--- config.mk ---
export PLATFORM = asap7
export DESIGN_NAME = instr_sequencer
export DESIGN_NICKNAME = d
export VERILOG_FILES = /design/src/rtl/instr_sequencer.sv
export SDC_FILE = /design/constraint.sdc
export NUM_CORES = 1
export LEC_CHECK = 0
export BUFFER_PORTS_ARGS = -buffer_cell BUFx2_ASAP7_75t_R
export CORE_MARGIN = 2
export CORE_UTILIZATION = 61
export CORNER = TC
export CTS_CLUSTER_SIZE = 10
export DETAILED_ROUTE_END_ITERATION = 7
export PLACE_DENSITY_LB_ADDON = 0.15
export SYNTH_ARGS = -nofsm -noshare
export SYNTH_HDL_FRONTEND = slang
export SYNTH_SLANG_ARGS = --single-unit
--- constraint.sdc ---
# times in ps, capacitances in fF
create_clock -name clk -period 345 [get_ports clk]
set_input_delay 69 -clock clk [delete_from_list [all_inputs] [get_ports clk]]
set_output_delay 69 -clock clk [all_outputs]
set_load 2 [all_outputs]
--- src/rtl/instr_sequencer.sv ---
// Four-phase program sequencer (FETCH/DECODE/EXECUTE/RETIRE) with a loadable opcode store.
// Build option: define SEQ_WRAP_EN to wrap pc to 0 after the last address instead of halting.
module instr_sequencer #(
  parameter int PC_WIDTH = 4
) (
  input  logic                clk,
  input  logic                reset,
  input  logic                run,
  input  logic                step,
  input  logic                load_en,
  input  logic [PC_WIDTH-1:0] load_addr,
  input  logic [3:0]          load_data,
  output logic [3:0]          instruction,
  output logic                exec_valid,
  output logic [1:0]          phase,
  output logic                busy,
  output logic                halted,
  output logic [PC_WIDTH-1:0] pc
);

  localparam int DEPTH = 2 ** PC_WIDTH;
  localparam logic [PC_WIDTH-1:0] PC_LAST = '1;

`ifdef SEQ_WRAP_EN
  localparam bit WRAP_EN = 1'b1;
`else
  localparam bit WRAP_EN = 1'b0;
`endif

  typedef enum logic [2:0] {
    S_IDLE,
    S_FETCH,
    S_DECODE,
    S_EXECUTE,
    S_RETIRE,
    S_HALT
  } state_t;

  state_t     state, state_nxt;
  logic       single;
  logic [3:0] store [0:DEPTH-1];

  always_ff @(posedge clk) begin
    if (reset) state <= S_IDLE;
    else       state <= state_nxt;
  end

  always_comb begin
    state_nxt = state;
    case (state)
      S_IDLE:    if (run || step) state_nxt = S_FETCH;
      S_FETCH:   state_nxt = S_DECODE;
      S_DECODE:  state_nxt = S_EXECUTE;
      S_EXECUTE: state_nxt = S_RETIRE;
      S_RETIRE: begin
        if (!WRAP_EN && pc == PC_LAST) state_nxt = S_HALT;
        else if (run && !single)       state_nxt = S_FETCH;
        else                           state_nxt = S_IDLE;
      end
      S_HALT:    state_nxt = S_HALT;
      default:   state_nxt = S_IDLE;
    endcase
  end

  // All outputs below decode the state register only; no input-to-output paths.
  always_comb begin
    phase      = 2'd0;
    busy       = 1'b0;
    halted     = 1'b0;
    exec_valid = 1'b0;
    case (state)
      S_FETCH:   begin phase = 2'd0; busy = 1'b1; end
      S_DECODE:  begin phase = 2'd1; busy = 1'b1; end
      S_EXECUTE: begin phase = 2'd2; busy = 1'b1; exec_valid = 1'b1; end
      S_RETIRE:  begin phase = 2'd3; busy = 1'b1; end
      S_HALT:    halted = 1'b1;
      default:   phase = 2'd0;
    endcase
  end

  always_ff @(posedge clk) begin
    if (reset) begin
      pc          <= '0;
      instruction <= 4'd0;
      single      <= 1'b0;
    end else begin
      if (state == S_IDLE && (run || step))
        single <= step && !run;
      if (state == S_FETCH)
        instruction <= store[pc];
      if (state == S_RETIRE) begin
        single <= 1'b0;
        if (pc != PC_LAST || WRAP_EN)
          pc <= pc + 1'b1;
      end
    end
  end

  // Store survives reset; writes only land while no instruction is in flight.
  always_ff @(posedge clk) begin
    if (load_en && !busy)
      store[load_addr] <= load_data;
  end

endmodule
--- asap7_excerpts/config.mk ---
# Excerpt of asap7/config.mk
# The design's config.mk overrides what is set with ?=.
export DONT_USE_CELLS          = *x1p*_ASAP7* *xp*_ASAP7*
export DONT_USE_CELLS          += SDF* ICG*
export IO_PLACER_H             ?= M4
export IO_PLACER_V             ?= M5
export MIN_ROUTING_LAYER       ?= M2
export MIN_CLK_ROUTING_LAYER   ?= M4
export MAX_ROUTING_LAYER       ?= M7
--- asap7_excerpts/tech.lef ---
# Excerpt of asap7/lef/asap7_tech_1x_201209.lef
LAYER M1
  TYPE ROUTING ;
  DIRECTION VERTICAL ;
  PITCH 0.036 ;
  WIDTH 0.018 ;
END M1
LAYER M2
  TYPE ROUTING ;
  DIRECTION HORIZONTAL ;
  WIDTH 0.018 ;
  PITCH 0.045 0.036 ;
END M2
LAYER M3
  TYPE ROUTING ;
  DIRECTION VERTICAL ;
  PITCH 0.036 ;
  WIDTH 0.018 ;
END M3
LAYER M4
  TYPE ROUTING ;
  DIRECTION HORIZONTAL ;
  PITCH 0.048 ;
  WIDTH 0.024 ;
END M4
LAYER M5
  TYPE ROUTING ;
  DIRECTION VERTICAL ;
  PITCH 0.048 ;
  WIDTH 0.024 ;
END M5
LAYER M6
  TYPE ROUTING ;
  DIRECTION HORIZONTAL ;
  PITCH 0.064 ;
  WIDTH 0.032 ;
END M6
LAYER M7
  TYPE ROUTING ;
  DIRECTION VERTICAL ;
  PITCH 0.064 ;
  WIDTH 0.032 ;
  TYPE ROUTING ;
  DIRECTION VERTICAL ;
END M7
# Excerpt of asap7/lef/asap7sc7p5t_28_R_1x_220121a.lef
SITE asap7sc7p5t
  CLASS CORE ;
  SIZE 0.054 BY 0.270 ;
END asap7sc7p5t
--- asap7_excerpts/setRC.tcl ---
# Excerpt of asap7/setRC.tcl
# kohm/um and fF/um, for estimates until the routed wires are extracted.
set_layer_rc -layer M2 -resistance 4.62311E-02 -capacitance 1.84542E-01
set_layer_rc -layer M3 -resistance 3.63251E-02 -capacitance 1.53955E-01
set_layer_rc -layer M4 -resistance 2.03083E-02 -capacitance 1.89434E-01
set_layer_rc -layer M5 -resistance 1.93005E-02 -capacitance 1.71593E-01
set_layer_rc -layer M6 -resistance 1.18619E-02 -capacitance 1.76146E-01
set_layer_rc -layer M7 -resistance 1.25311E-02 -capacitance 1.47030E-01
set_wire_rc -signal -resistance 3.23151E-02 -capacitance 1.73323E-01
set_wire_rc -clock -resistance 5.13971E-02 -capacitance 1.44549E-01
--- asap7_excerpts/cells.lib ---
/* An excerpt, not the whole library; the values are those that the flow read. Cells: for some kinds
   of gate, the type with the most instances after synthesis of the first run. Some cells of the
   worst setup path after layout of the first run are included. Some of that path's arcs have their
   delay table, with only the index points near the path's slews and loads. Of an arc's conditions,
   only those that set its delay on the path are kept. Units and nominal conditions, the same in
   each file, are given once. Other cells, attributes and tables are omitted. */
/* asap7/lib/NLDM/asap7sc7p5t_INVBUF_RVT_TT_nldm_220122.lib.gz */
library (asap7sc7p5t_INVBUF_RVT_TT_nldm_211120) {
  delay_model : table_lookup;
  capacitive_load_unit (1,ff);
  leakage_power_unit : "1pW";
  time_unit : "1ps";
  voltage_unit : "1V";
  nom_temperature : 25;
  nom_voltage : 0.7;
  operating_conditions (PVT_0P7V_25C) {
    process : 1;
    temperature : 25;
    voltage : 0.7;
  }
  lu_table_template (delay_template_7x7_x1) {
    variable_1 : input_net_transition;
    variable_2 : total_output_net_capacitance;
  }
  cell (BUFx2_ASAP7_75t_R) {
    area : 0.0729;
    pin (Y) {
      direction : output;
      function : "A";
      timing () {
        related_pin : "A";
        timing_sense : positive_unate;
        timing_type : combinational;
        cell_fall (delay_template_7x7_x1) {
          index_1 ("10, 20, 40");
          index_2 ("1.44, 2.88");
          values ( \
            "20.1543, 23.2247", \
            "23.8343, 26.8191", \
            "30.2713, 33.4216" \
          );
        }
      }
    }
    pin (A) {
      direction : input;
      capacitance : 0.534279;
      rise_capacitance : 0.534279;
      fall_capacitance : 0.53423;
    }
  }
  cell (INVx5_ASAP7_75t_R) {
    area : 0.10206;
    pin (Y) {
      direction : output;
      function : "!A";
      timing () {
        related_pin : "A";
        timing_sense : negative_unate;
        timing_type : combinational;
        cell_fall (delay_template_7x7_x1) {
          index_1 ("40, 80");
          index_2 ("2.88, 5.76");
          values ( \
            "11.7272, 15.7942", \
            "15.1485, 20.7386" \
          );
        }
      }
    }
    pin (A) {
      direction : input;
      capacitance : 2.90749;
      rise_capacitance : 2.90695;
      fall_capacitance : 2.90749;
    }
  }
}
/* asap7/lib/NLDM/asap7sc7p5t_SEQ_RVT_TT_nldm_220123.lib */
library (asap7sc7p5t_SEQ_RVT_TT_nldm_220123) {
  lu_table_template (delay_template_7x7) {
    variable_1 : input_net_transition;
    variable_2 : total_output_net_capacitance;
  }
  cell (DFFHQNx1_ASAP7_75t_R) {
    area : 0.2916;
    leakage_power () {
      value : 229.737;
    }
    pin (QN) {
      direction : output;
      function : "IQN";
      timing () {
        related_pin : "CLK";
        timing_sense : non_unate;
        timing_type : rising_edge;
        cell_fall (delay_template_7x7) {
          index_1 ("40, 80");
          index_2 ("1.44, 2.88, 5.76");
          values ( \
            "61.2689, 69.5821, 82.014", \
            "69.0054, 77.3232, 89.7627" \
          );
        }
      }
    }
    pin (CLK) {
      direction : input;
      capacitance : 0.474736;
      rise_capacitance : 0.474467;
      fall_capacitance : 0.474736;
    }
    pin (D) {
      direction : input;
      capacitance : 0.558822;
      rise_capacitance : 0.558822;
      fall_capacitance : 0.555706;
    }
    ff (IQN,IQNN) {
      clocked_on : "CLK";
      next_state : "!D";
    }
  }
}
/* asap7/lib/NLDM/asap7sc7p5t_SIMPLE_RVT_TT_nldm_211120.lib.gz */
library (asap7sc7p5t_SIMPLE_RVT_TT_nldm_211120) {
  lu_table_template (delay_template_7x7_x1) {
    variable_1 : input_net_transition;
    variable_2 : total_output_net_capacitance;
  }
  cell (NAND2x1_ASAP7_75t_R) {
    area : 0.08748;
    leakage_power () {
      value : 91.2355;
    }
    pin (Y) {
      direction : output;
      function : "(!A) + (!B)";
    }
    pin (A) {
      direction : input;
      capacitance : 0.990183;
      rise_capacitance : 0.990183;
      fall_capacitance : 0.953971;
    }
    pin (B) {
      direction : input;
      capacitance : 0.990331;
      rise_capacitance : 0.988843;
      fall_capacitance : 0.990331;
    }
  }
  cell (NAND2x2_ASAP7_75t_R) {
    area : 0.1458;
    pin (Y) {
      direction : output;
      function : "(!A) + (!B)";
      timing () {
        related_pin : "A";
        timing_sense : negative_unate;
        timing_type : combinational;
        cell_rise (delay_template_7x7_x1) {
          index_1 ("40, 80");
          index_2 ("2.88, 5.76, 11.52");
          values ( \
            "25.2834, 32.0861, 43.7188", \
            "34.6813, 43.8463, 58.3173" \
          );
        }
      }
    }
    pin (A) {
      direction : input;
      capacitance : 1.92205;
      rise_capacitance : 1.92205;
      fall_capacitance : 1.84754;
    }
    pin (B) {
      direction : input;
      capacitance : 2.03952;
      rise_capacitance : 2.03814;
      fall_capacitance : 2.03952;
    }
  }
  cell (NOR2x1_ASAP7_75t_R) {
    area : 0.08748;
    leakage_power () {
      value : 82.0628;
    }
    pin (Y) {
      direction : output;
      function : "(!A * !B)";
    }
    pin (A) {
      direction : input;
      capacitance : 1.00136;
      rise_capacitance : 0.963743;
      fall_capacitance : 1.00136;
    }
    pin (B) {
      direction : input;
      capacitance : 1.01718;
      rise_capacitance : 1.01718;
      fall_capacitance : 1.01471;
    }
  }
  cell (XNOR2x1_ASAP7_75t_R) {
    area : 0.17496;
    pin (Y) {
      direction : output;
      function : "(A * B) + (!A * !B)";
      timing () {
        related_pin : "B";
        timing_sense : positive_unate;
        timing_type : combinational;
        when : "A";
        cell_rise (delay_template_7x7_x1) {
          index_1 ("20, 40, 80");
          index_2 ("2.88, 5.76");
          values ( \
            "28.4191, 34.6626", \
            "32.3506, 38.7145", \
            "38.1911, 44.6538" \
          );
        }
      }
    }
    pin (A) {
      direction : input;
      capacitance : 1.51956;
      rise_capacitance : 1.48636;
      fall_capacitance : 1.51956;
    }
    pin (B) {
      direction : input;
      capacitance : 1.51635;
      rise_capacitance : 1.50544;
      fall_capacitance : 1.51635;
    }
  }
}
Cells and area after synthesis of the first run, for the excerpt's cell types
- instances and area (cell type ; count ; area (µm²)):
    DFFHQNx1 ; 76 ; 22.162
    NOR2x1 ; 54 ; 4.724
    NAND2x1 ; 39 ; 3.412
    BUFx2 ; 22 ; 1.604
    XNOR2x1 ; 1 ; 0.175
    NAND2x2 ; 1 ; 0.146
    INVx5 ; 1 ; 0.102
    types not in the excerpt (26) ; 239 ; 23.722
    all cells ; 433 ; 56.046

Slew, load and delay along the final worst setup path of the first run
Loads are pin plus wire capacitance. Wire resistance can move a delay away from a plain table lookup.
- path type: reg2out
- clock arrival at the launching flip-flop: 66.6 ps
- arcs (cell type ; arc ; edges ; wire delay to the input (ps) ; slew at the input (ps) ; fanout ; load capacitance (fF) ; cell delay (ps)):
    DFFHQNx1 ; CLK->QN ; rise->fall ; 0.0 ; 41.4 ; 6 ; 5.55 ; 81.2
    NAND2x2 ; A->Y ; fall->rise ; 0.3 ; 53.5 ; 6 ; 5.65 ; 35.5
    XNOR2x1 ; B->Y ; rise->rise ; 0.7 ; 40.6 ; 2 ; 4.54 ; 35.6
    INVx5 ; A->Y ; rise->fall ; 1.1 ; 48.8 ; 6 ; 3.57 ; 13.4
    BUFx2 ; A->Y ; fall->fall ; 0.2 ; 15.5 ; 1 ; 2.66 ; 24.5
- data arrival time: 259.7 ps
- data required time: 276.0 ps
- path slack: 16.3 ps

==> key figures, run 1 <==
Floorplan
  • Ports: 26
  • Effective utilization at floorplan: between 60 and 70%
  • Placement row count: 34
  • Area of the core: approximately 87 sq um
  • Overall die area: 185 sq um
  • Die width: ~14 microns
  • Height of the die: roughly 14 microns

Power
  • Internal power contribution: approximately 640 uW
  • Fraction of power consumed by combinational cells: between 20 and 30%
  • Power density over cell area: between 15000 and 20000 nW/um^2
  • Leakage dissipation: roughly 0.049 uW
  • Net switching component of the power: 258 uW
  • Clock network fraction of design power: 18.3%
  • Sw Ratio: 28.8%
  • Part of the power in registers: 52.0%
  • IR drop worst, VDD: 3.92 mV

Critical path
  • Slowest library cell on the worst path: DFFHQNx1_ASAP7_75t_R
  • Max FO, Critical Path: 6
  • Crit path kind: register to output pin
  • Critical path cell sequence: NAND2x2, XNOR2x1, INVx5, BUFx2
  • Stage delay of the slowest cell on the critical path: ~81 ps
  • Reg2Reg Depth: 6
  • Data required time at the worst endpoint: 276 ps
  • Capture instance of the worst register-to-register path: store[6][1]
  • Reg2Reg Setup Slack: about 34 ps
  • Critical path arrival: ~260 ps
  • Type of origin of the critical path: register
  • Critical Path End Type: output pin
  • Startpoint of the lowest-slack register-to-register path: state[0]

Drt
  • TritonRoute pass-1 iters: 4
  • Count of antenna-violating nets left after detailed routing: 0
  • Routed wire length per instance: approximately 2.1 microns
  • Ratio of routed vias to standard cells: about 7.2
  • Vias after detailed routing: 3747
  • Number of DRC markers after the initial detailed-route iteration: 75
  • Total Wirelength: approximately 1.1 mm
  • Remaining DRCs: 0

Placement
  • Placed wire-length estimate after detailed placement: about 750 microns
  • Number of port buffers: 25
  • Setup WS pre-CTS: 46.8 ps
  • Area post-placement: approximately 58 sq um
  • Gpl congestion: 0.603

Global routing
  • Number of global-route vias before repair: 3379
  • GR Util All Layers: under 10%
  • Total gr overflow: 0
  • M4 Use GR: 2.37%
  • Grt M3 use: 13.2%
  • First-pass GRT wire length: around 1.7 mm
  • Maximum number of pins on one net before global-route repair: 29
  • Most congested layer reported by global routing: M2
  • M2 Resource Use GR: 17.2%

Final layout
  • Fraction of layout instances using a drive strength above 1: roughly 36%
  • Design area: ~60 sq um
  • Layout fillers: 486
  • Antenna cells: 0
  • Total number of nets in the final design: between 400 and 500
  • Post-layout util: 68.3%
  • Most frequent cells in the layout: DFFHQNx1_ASAP7_75t_R (76), NOR2x1_ASAP7_75t_R (54), NAND2x1_ASAP7_75t_R (39), INVx1_ASAP7_75t_R (36), BUFx2_ASAP7_75t_R (35)
  • Commonest non-fill, non-tap cell in the layout: DFFHQNx1_ASAP7_75t_R
  • Synthesis-to-layout area growth: 6.32%

CTS
  • Setup bufs post-CTS: 0
  • Clock tree root buffer cell: BUFx2_ASAP7_75t_R
  • Maximum buffer depth of the clock tree: 2
  • Clock tree from TritonCTS: built
  • Post_cts resized: 0
  • CTS HTree Levels: 3
  • TritonCTS Buffers: 9
  • Number of clock sinks seen by CTS: 76
  • Hold buffers post-CTS: 0
  • Clk slew on worst S/H paths: a little over 40 ps
  • Clock Latency Late Sink: roughly 67 ps

Synth
  • Top cell type by total area after synthesis: DFFHQNx1_ASAP7_75t_R
  • Simple-gate share of the synthesized area: about 30%
  • Summed instance area of the synthesized netlist: 56.0 sq um
  • Compound-cell area share of the yosys netlist: roughly 22%
  • Synthesized area per cell: between 0.1 and 0.15 sq um
  • Count of mapped cells out of synthesis: about 430
  • Warnings, synthesis: 1
  • Synth async-reset ratio: 0%
  • Syn nets: around 450
  • Flip-flop and latch count after synthesis: 76
  • Share of the yosys chip area belonging to registers: a little under 40%
  • Area share of the largest cell type after synthesis: 39.5%
  • Dominant combinational cell family by area after synthesis: simple AND/OR/NAND/NOR gates
  • Synthesized-area fraction occupied by xor and xnor cells: less than 1%
  • Most frequently used flop master after synthesis: DFFHQNx1_ASAP7_75t_R
  • Main area contributors after synthesis: DFFHQNx1_ASAP7_75t_R (40%), NOR2x1_ASAP7_75t_R (8.4%), NAND2x1_ASAP7_75t_R (6.1%)
  • Area share of fa/ha/maj cells after synthesis: 0%
  • Number of distinct standard cells referenced by the synthesized netlist: 33

STA
  • Number of max-slew violations in the final report: 0
  • Final Worst Setup Slack: roughly 16 ps
  • Sum of negative setup slack: 0 ps
  • Slew Limit Headroom: about two thirds
  • Post-route clock skew: around 7.9 ps
  • Maximum operating frequency: 3040 MHz
  • Final count of hold timing violations: 0
  • Number of setup violations in the final report: 0
  • Pin slew with the least headroom to its limit: 104 ps
  • RSZ-0062 raised after global routing: false
  • Share of the cycle needed by the critical path after routing: approximately 95%
  • Minimum clock period: between 300 and 400 ps

Worst hold path
  • Worst hold path depth: 2
  • Worst Hold Class: primary input to register
  • Hold EP: pc[3]
  • Hold Crit Start: reset

Status
  • Result of the run: completed

Flow run
  • Count of max-cap constraint violations: 0
==> power by group through the flow <==
stage	clock, uW	sequential, uW	combinational (uW)
after floorplan	0	470	243
after global placement	0	477	261
after detailed placement	0	478	264
after CTS	165	465	266
after global routing	172	471	279
final	164	465	266
==> cells in the mapped netlist (7+ instances only) <==
cell	number
AND3x1_ASAP7_75t_R	9
AND2x2_ASAP7_75t_R	13
OA21x2_ASAP7_75t_R	22
OAI21x1_ASAP7_75t_R	7
AO21x2_ASAP7_75t_R	29
INVx1_ASAP7_75t_R	36
OR3x1_ASAP7_75t_R	7
NOR2x1_ASAP7_75t_R	54
OR4x1_ASAP7_75t_R	8
AND5x2_ASAP7_75t_R	7
OA211x2_ASAP7_75t_R	20
NAND2x1_ASAP7_75t_R	39
AO21x1_ASAP7_75t_R	29
AND4x1_ASAP7_75t_R	10
DFFHQNx1_ASAP7_75t_R	76
OR2x2_ASAP7_75t_R	8
BUFx2_ASAP7_75t_R	22
==> area by class of cell <==
cell class              instances  area, sq um  area share [%]
clock buffers                  14         1.46            2.45
clock inverters                 2        0.146           0.245
inverters                      40         1.85            3.11
multi-input cells             285         29.3            49.1
flip-flops and latches         76         22.2            37.2
well taps                      68         1.98            3.33
repair buffers                 34         2.73            4.58
==> sequential cells by signal, summed over array words and instances, names as in the netlist <==
| signal | flops |
|---|---|
| pc | 4 |
| instruction | 4 |
| store | 64 |
| single | 1 |
| state | 3 |
==> through the flow <==
stage | instances | hold slack (ps) | power (uW)
floorplan | 433 | 51.3 | 713
global placement | 503 | 53.5 | 738
global route | 519 | 4.43 | 921
CTS | 519 | 6.96 | 896
detailed placement | 503 | 53.5 | 742
finish | 519 | 7.47 | 896
==> critical path: cells and delay by family (launching register included) <==
kind,cells,cell delay [ps]
buffers and inverters,2,38
and+or+nand+nor,1,35
xor gates and xnor gates,1,36
DFF,1,81
==> worst max path at each step <==
stage                               to  cells past startpoint  slack, ps         start
after floorplan           store[15][0]                      7         67      state[0]
after global placement     store[6][2]                      6         52  load_addr[3]
after detailed placement   store[6][1]                      6         47      state[0]
after CTS                         busy                      4         16      state[0]
after global routing              busy                      4          5      state[0]
final                             busy                      4         16      state[0]
==> routing by layer <==
metal	vias up	wire, microns
M1	1502	-
M2	1978	442
M3	247	478
M4	20	127
M5	0	17
M6	0	0
M7	-	0
==> cell families (layout without fill, tap and decap cells) <==
group | count (synthesis) | after routing
buf+inv | 72 | 90
compound gates | 116 | 116
flops | 76 | 76
simple gates | 166 | 166
xor+xnor | 3 | 3
(Power assumes the default switching activity.)
==> run 2: changes to the inputs <==
REMOVE_ABC_BUFFERS = 1   (was default)
==> key figures, run 2 (synthesis results as in run 1) <==
Status
  • Result of the run: completed

STA
  • Number of max-slew violations in the final report: 0 (unchanged)
  • Minimum clock period: 330 ps (+0.996 ps)
  • Number of setup violations in the final report: 0 (unchanged)
  • Post-route clock skew: 7.13 ps (-0.718 ps)
  • Final count of hold timing violations: 0 (unchanged)
  • Share of the cycle needed by the critical path after routing: 95.6% (+0.29 points)
  • Final Worst Setup Slack: 15.3 ps (-0.996 ps)
  • Maximum operating frequency: 3030 MHz (-0.30%)
  • RSZ-0062 raised after global routing: false
  • Pin slew with the least headroom to its limit: 109 ps (+5.66 ps)
  • Worst slack on hold paths: 6.96 ps (-0.510 ps)
  • Slew Limit Headroom: 65.8% (-1.8 points)

CTS
  • Maximum buffer depth of the clock tree: 2 (unchanged)
  • CTS HTree Levels: 3 (unchanged)
  • Clk slew on worst S/H paths: 40 ps (-2 ps)
  • Clock tree from TritonCTS: built
  • Clock tree root buffer cell: BUFx2_ASAP7_75t_R
  • TritonCTS Buffers: 9 (unchanged)
  • Post_cts resized: 0 (unchanged)
  • Setup bufs post-CTS: 0 (unchanged)
  • Hold buffers post-CTS: 0 (unchanged)
  • Number of clock sinks seen by CTS: 76 (unchanged)
  • Clock Latency Late Sink: 68 ps (about the same)

Drt
  • Count of antenna-violating nets left after detailed routing: 0 (unchanged)
  • Routed wire length per instance: 1.98 microns (-3.4%)
  • Number of DRC markers after the initial detailed-route iteration: 119 (+59%)
  • TritonRoute pass-1 iters: 4 (unchanged)
  • Remaining DRCs: 0 (unchanged)
  • Total Wirelength: 1.02 mm (-3.9%)
  • Ratio of routed vias to standard cells: 7.24 (+0.23%)
  • Vias after detailed routing: 3734 (-0.35%)

Placement
  • Number of port buffers: 25 (unchanged)
  • Setup WS pre-CTS: 47.0 ps (+0.229 ps)
  • Gpl congestion: 0.581 (-3.7%)
  • Placed wire-length estimate after detailed placement: 732 microns (-2.8%)
  • Post-Place Cells: 500 (-0.60%)

Final layout
  • Flip-flop count of the largest register, all copies and words added: 64 (unchanged)
  • Commonest non-fill, non-tap cell in the layout: DFFHQNx1_ASAP7_75t_R
  • Total number of nets in the final design: 456 (-0.65%)
  • Synthesis-to-layout area growth: 6.84%
  • Registers with the most flip-flops: store (64), instruction (4), pc (4)
  • Top register by number of flip-flops: store
  • Count of non-filler cells in the finished layout: 516 (-0.58%)
  • Most frequent cells in the layout: DFFHQNx1_ASAP7_75t_R (76), NOR2x1_ASAP7_75t_R (54), NAND2x1_ASAP7_75t_R (39), INVx1_ASAP7_75t_R (36), BUFx2_ASAP7_75t_R (34)
  • Layout fillers: 463 (-4.7%)
  • Antenna cells: 0 (unchanged)
  • Post-layout util: 68.6% (+0.33 points)
  • Fraction of layout instances using a drive strength above 1: 35.5% (-0.43 points)

Global routing
  • Number of global-route vias before repair: 3326 (-1.6%)
  • Grt M3 use: 12.4% (-0.86 points)
  • Maximum number of pins on one net before global-route repair: 28 (-3.4%)
  • GR Util All Layers: 6.94% (-0.16 points)
  • M4 Use GR: 2.50% (+0.13 points)
  • M2 Resource Use GR: 17.4% (+0.15 points)
  • First-pass GRT wire length: 1.66 mm (-2.2%)
  • Total gr overflow: 0 (unchanged)
  • Most congested layer reported by global routing: M2

Floorplan
  • Height of the die: 13.6 microns (unchanged)
  • Area of the core: 87.2 sq um (unchanged)
  • Placement row count: 34 (unchanged)
  • Effective utilization at floorplan: 64.2% (unchanged)
  • Ports: 26 (unchanged)
  • Die width: 13.6 microns (unchanged)
  • Overall die area: 185 sq um (unchanged)

Power
  • Leakage dissipation: 0.0494 uW (+0.69%)
  • Clock network fraction of design power: 21.9% (+3.6 points)
  • Part of the power in registers: 49.9% (-2.1 points)
  • IR drop worst, VDD: 5.80 mV (+48%)
  • Net switching component of the power: 261 uW (+1.4%)
  • Fraction of power consumed by combinational cells: 28.2% (-1.5 points)
  • Internal power contribution: 674 uW (+5.7%)
  • Power density over cell area: 15600 nW/um^2 (+3.9%)
  • Sw Ratio: 27.9% (-0.84 points)

Critical path
  • Origin of the worst setup path: state[0]
  • Reg2Reg Setup Slack: 37 ps (+3 ps)
  • Critical Path End Type: output pin
  • Reg2Reg Depth: 6 (unchanged)
  • Max FO, Critical Path: 6 (unchanged)
  • Critical path arrival: 261 ps (about the same)
  • Startpoint of the lowest-slack register-to-register path: state[0]
  • Capture instance of the worst register-to-register path: store[6][0]
  • Type of origin of the critical path: register
  • Crit path kind: register to output pin
  • Data required time at the worst endpoint: 276 ps (about the same)
  • Critical path capture point: busy

Flow run
  • Count of max-cap constraint violations: 0 (unchanged)

Worst hold path
  • Worst Hold Class: primary input to register
[run 2: worst min path at each step]
| stage | from | endpoint | slack [ps] | cells past startpoint |
|---|---|---|---|---|
| 5_1_grt | reset | pc[3] | 3 | 2 |
| 3_5_place_dp | store[15][3] | store[15][3] | 53 | 1 |
| 3_3_place_gp | store[15][3] | store[15][3] | 53 | 1 |
| 2_1_floorplan | store[15][3] | store[15][3] | 51 | 1 |
| 6_report | reset | pc[3] | 7 | 2 |
| 4_1_cts | reset | pc[3] | 7 | 2 |
[run 2: per-layer routing]
metal	wire (microns)	part of all wire [%]
M7	0	0
M6	0	0
M5	14	1.4
M4	125	12
M3	447	44
M2	436	43
[run 2: critical path, cell delays in order (launching register included)]
cell	delay [ps]
DFFHQNx1_ASAP7_75t_R	81
NAND2x2_ASAP7_75t_R	36
XNOR2x1_ASAP7_75t_R	36
INVx5_ASAP7_75t_R	14
BUFx2_ASAP7_75t_R	24
[run 2: layout make-up]
type                       instances  area [sq um]  share of cell area, %
sequential                        76          22.2                   37.0
tap                               68          1.98                   3.31
inverter                          40          1.85                   3.09
multi-input combinational        285          29.3                   48.9
timing repair buffer              31          2.46                   4.11
clock buffer                      14          1.97                   3.29
clock inverter                     2         0.190                  0.317
[run 2: per-stage QoR]
step	cell area, sq um	total power [uW]	setup TNS [ps]
global placement	57.7	737	0
detailed placement	57.7	740	0
finish	59.9	935	0
floorplan	53.3	701	-22.9
global route	59.9	963	0
CTS	59.9	935	0
[run 2: power groups by stage]
stage,clock network (uW),registers [uW],logic (uW)
floorplan,0,472,229
global placement,0,478,259
detailed placement,0,478,262
CTS,205,466,264
global route,215,471,277
finish,205,466,264
==> run 3: changes to the inputs <==
GPL_TIMING_DRIVEN = 0   (was default)
==> key figures, run 3 (synthesis results as in run 1) <==
STA
  • Number of max-slew violations in the final report: 0 (unchanged)
  • Post-route clock skew: 6.69 ps (-0.447 ps)
  • Sum of negative setup slack: 0 ps (unchanged)
  • Final count of hold timing violations: 0 (unchanged)
  • Number of setup violations in the final report: 0 (unchanged)
  • Minimum clock period: 334 ps (+4.58 ps)
  • Pin slew with the least headroom to its limit: 102 ps (-7.16 ps)
  • Share of the cycle needed by the critical path after routing: 96.9% (+1.3 points)
  • Slew Limit Headroom: 68.1% (+2.2 points)
  • Final Worst Setup Slack: 10.8 ps (-4.58 ps)
  • Maximum operating frequency: 2990 MHz (-1.4%)

CTS
  • Clock tree from TritonCTS: built
  • Clock tree root buffer cell: BUFx2_ASAP7_75t_R
  • CTS HTree Levels: 3 (unchanged)
  • Maximum buffer depth of the clock tree: 2 (unchanged)
  • Clk slew on worst S/H paths: 39 ps (about the same)
  • Number of clock sinks seen by CTS: 76 (unchanged)
  • TritonCTS Buffers: 9 (unchanged)
  • Clock Latency Late Sink: 65 ps (-3 ps)

Floorplan
  • Height of the die: 13.6 microns (unchanged)
  • Area of the core: 87.2 sq um (unchanged)
  • Effective utilization at floorplan: 64.2% (unchanged)
  • Placement row count: 34 (unchanged)
  • Die width: 13.6 microns (unchanged)
  • Ports: 26 (unchanged)
  • Overall die area: 185 sq um (unchanged)

Drt
  • Number of DRC markers after the initial detailed-route iteration: 109 (-8.4%)
  • Total length of routed M3 wires: 475 microns (+6.3%)
  • TritonRoute pass-1 iters: 4 (unchanged)
  • Routed wire length per instance: 2.04 microns (+2.8%)
  • Highest metal used: M5
  • Count of antenna-violating nets left after detailed routing: 0 (unchanged)
  • Total Wirelength: 1.05 mm (+2.4%)
  • WL M2: 454 microns (+4.1%)
  • M4 WL post-DR: 102 microns (-18%)
  • Remaining DRCs: 0 (unchanged)
  • Ratio of routed vias to standard cells: 7.29 (+0.71%)
  • Vias after detailed routing: 3746 (+0.32%)

Global routing
  • First-pass GRT wire length: 1.66 mm (+0.48%)
  • Total gr overflow: 0 (unchanged)
  • Number of global-route vias before repair: 3319 (-0.21%)
  • GR Util All Layers: 6.93% (-0.0078 points)
  • Maximum number of pins on one net before global-route repair: 38 (+36%)

Critical path
  • Reg2Reg Depth: 6 (unchanged)
  • Critical path arrival: 265 ps (+5 ps)
  • Number of logic stages on the critical path including buffering: 4 (unchanged)
  • Critical path cell sequence: NAND2x2, XNOR2x2, INVx5, BUFx2
  • Count of buffering cells on the critical path with inverters included: 2 (unchanged)
  • Crit path kind: register to output pin
  • Max FO, Critical Path: 6 (unchanged)
  • Slowest library cell on the worst path: DFFHQNx2_ASAP7_75t_R
  • Top cell family by delay on the critical path: flip-flops
  • Type of origin of the critical path: register
  • Stage delay of the slowest cell on the critical path: 82 ps (about the same)
  • Critical Path End Type: output pin
  • Data required time at the worst endpoint: 276 ps (about the same)

Final layout
  • Design area: 59.2 sq um (-1.1%)
  • Antenna cells: 0 (unchanged)
  • Fraction of layout instances using a drive strength above 1: 36.5% (+1.1 points)
  • Flip-flop count of the largest register, all copies and words added: 64 (unchanged)
  • Synthesis-to-layout area growth: 5.67%
  • Most frequent cells in the layout: DFFHQNx1_ASAP7_75t_R (71), NOR2x1_ASAP7_75t_R (54), NAND2x1_ASAP7_75t_R (39), INVx1_ASAP7_75t_R (36), BUFx2_ASAP7_75t_R (35)
  • Total number of nets in the final design: 455 (-0.22%)
  • Registers with the most flip-flops: store (64), instruction (4), pc (4)
  • Commonest non-fill, non-tap cell in the layout: DFFHQNx1_ASAP7_75t_R
  • Top register by number of flip-flops: store

Power
  • Leakage dissipation: 0.0484 uW (-2.1%)
  • Power density over cell area: 15000 nW/um^2 (-3.9%)
  • Final Total Pwr: 889 uW (-5.0%)
  • IR drop worst, VDD: 4.26 mV (-27%)

Status
  • Result of the run: completed

Placement
  • Area post-placement: 57.1 sq um (-1.1%)
  • Setup WS pre-CTS: -54.4 ps (-101 ps)
  • Gpl congestion: 0.578 (-0.53%)
  • Placed wire-length estimate after detailed placement: 701 microns (-4.2%)
  • Number of port buffers: 25 (unchanged)

Worst hold path
  • Worst hold path depth: 2 (unchanged)
  • Worst Hold Class: primary input to register

Flow run
  • Count of max-cap constraint violations: 0 (unchanged)
==> run 3: report_power, final <==
group / total [uW] / internal, uW / switching (uW)
clock: 157 / 66.4 / 91.0
sequential: 465 / 404 / 61.5
combinational: 266 / 163 / 103
total: 889 / 633 / 256
==> run 3: area by class of cell <==
type / count / area (sq um)
well taps: 68 / 1.98
flip-flops and latches: 76 / 22.2
clock buffers: 12 / 1.28
fillers: 464 / 28.0
multi-input cells: 285 / 29.2
inverters: 40 / 1.87
clock inverters: 3 / 0.219
repair buffers: 30 / 2.38
==> run 3: per-layer routing <==
| metal | track usage, % | vias to the layer above |
|---|---|---|
| M7 | 0 | - |
| M6 | 0 | 0 |
| M5 | 1.62 | 0 |
| M4 | 1.89 | 20 |
| M3 | 12.7 | 226 |
| M2 | 17.5 | 2006 |
| M1 | - | 1494 |
==> run 3: worst reg2reg max path: stages (launching register included) <==
cell	delay, ps
DFFHQNx2_ASAP7_75t_R	82
NAND2x2_ASAP7_75t_R	29
XNOR2x2_ASAP7_75t_R	39
INVx5_ASAP7_75t_R	14
OR5x1_ASAP7_75t_R	78
NAND2x1_ASAP7_75t_R	23
OA21x2_ASAP7_75t_R	24
==> run 3: through the flow <==
step                      hold slack [ps]  util [%]  std cells
after floorplan                      51.3         -        401
after global placement               52.8      65.4        494
after detailed placement             53.2      65.4        494
after CTS                            9.93      67.6        512
after global routing                 5.95      67.9        514
final                                9.64      67.9        514
==> run 3: worst paths after layout <==
path / slack [ps] / from / end
worst min register to register: 52 / store[15][3] / store[15][3]
worst min-delay path: 10 / reset / pc[3]
worst max-delay path: 11 / state[0] / busy
worst max register to register: 42 / state[0] / store[15][0]
==> run 3: repair_timing <==
action / 4_1_cts / 5_1_grt
setup endpoints to repair: 14 / 2
pin swaps: 1 / 1
setup buffers: 3 / 2
hold buffers: 0 / 0
gates resized for setup: 8 / 0
endpoints found under the hold margin: 0 / 0
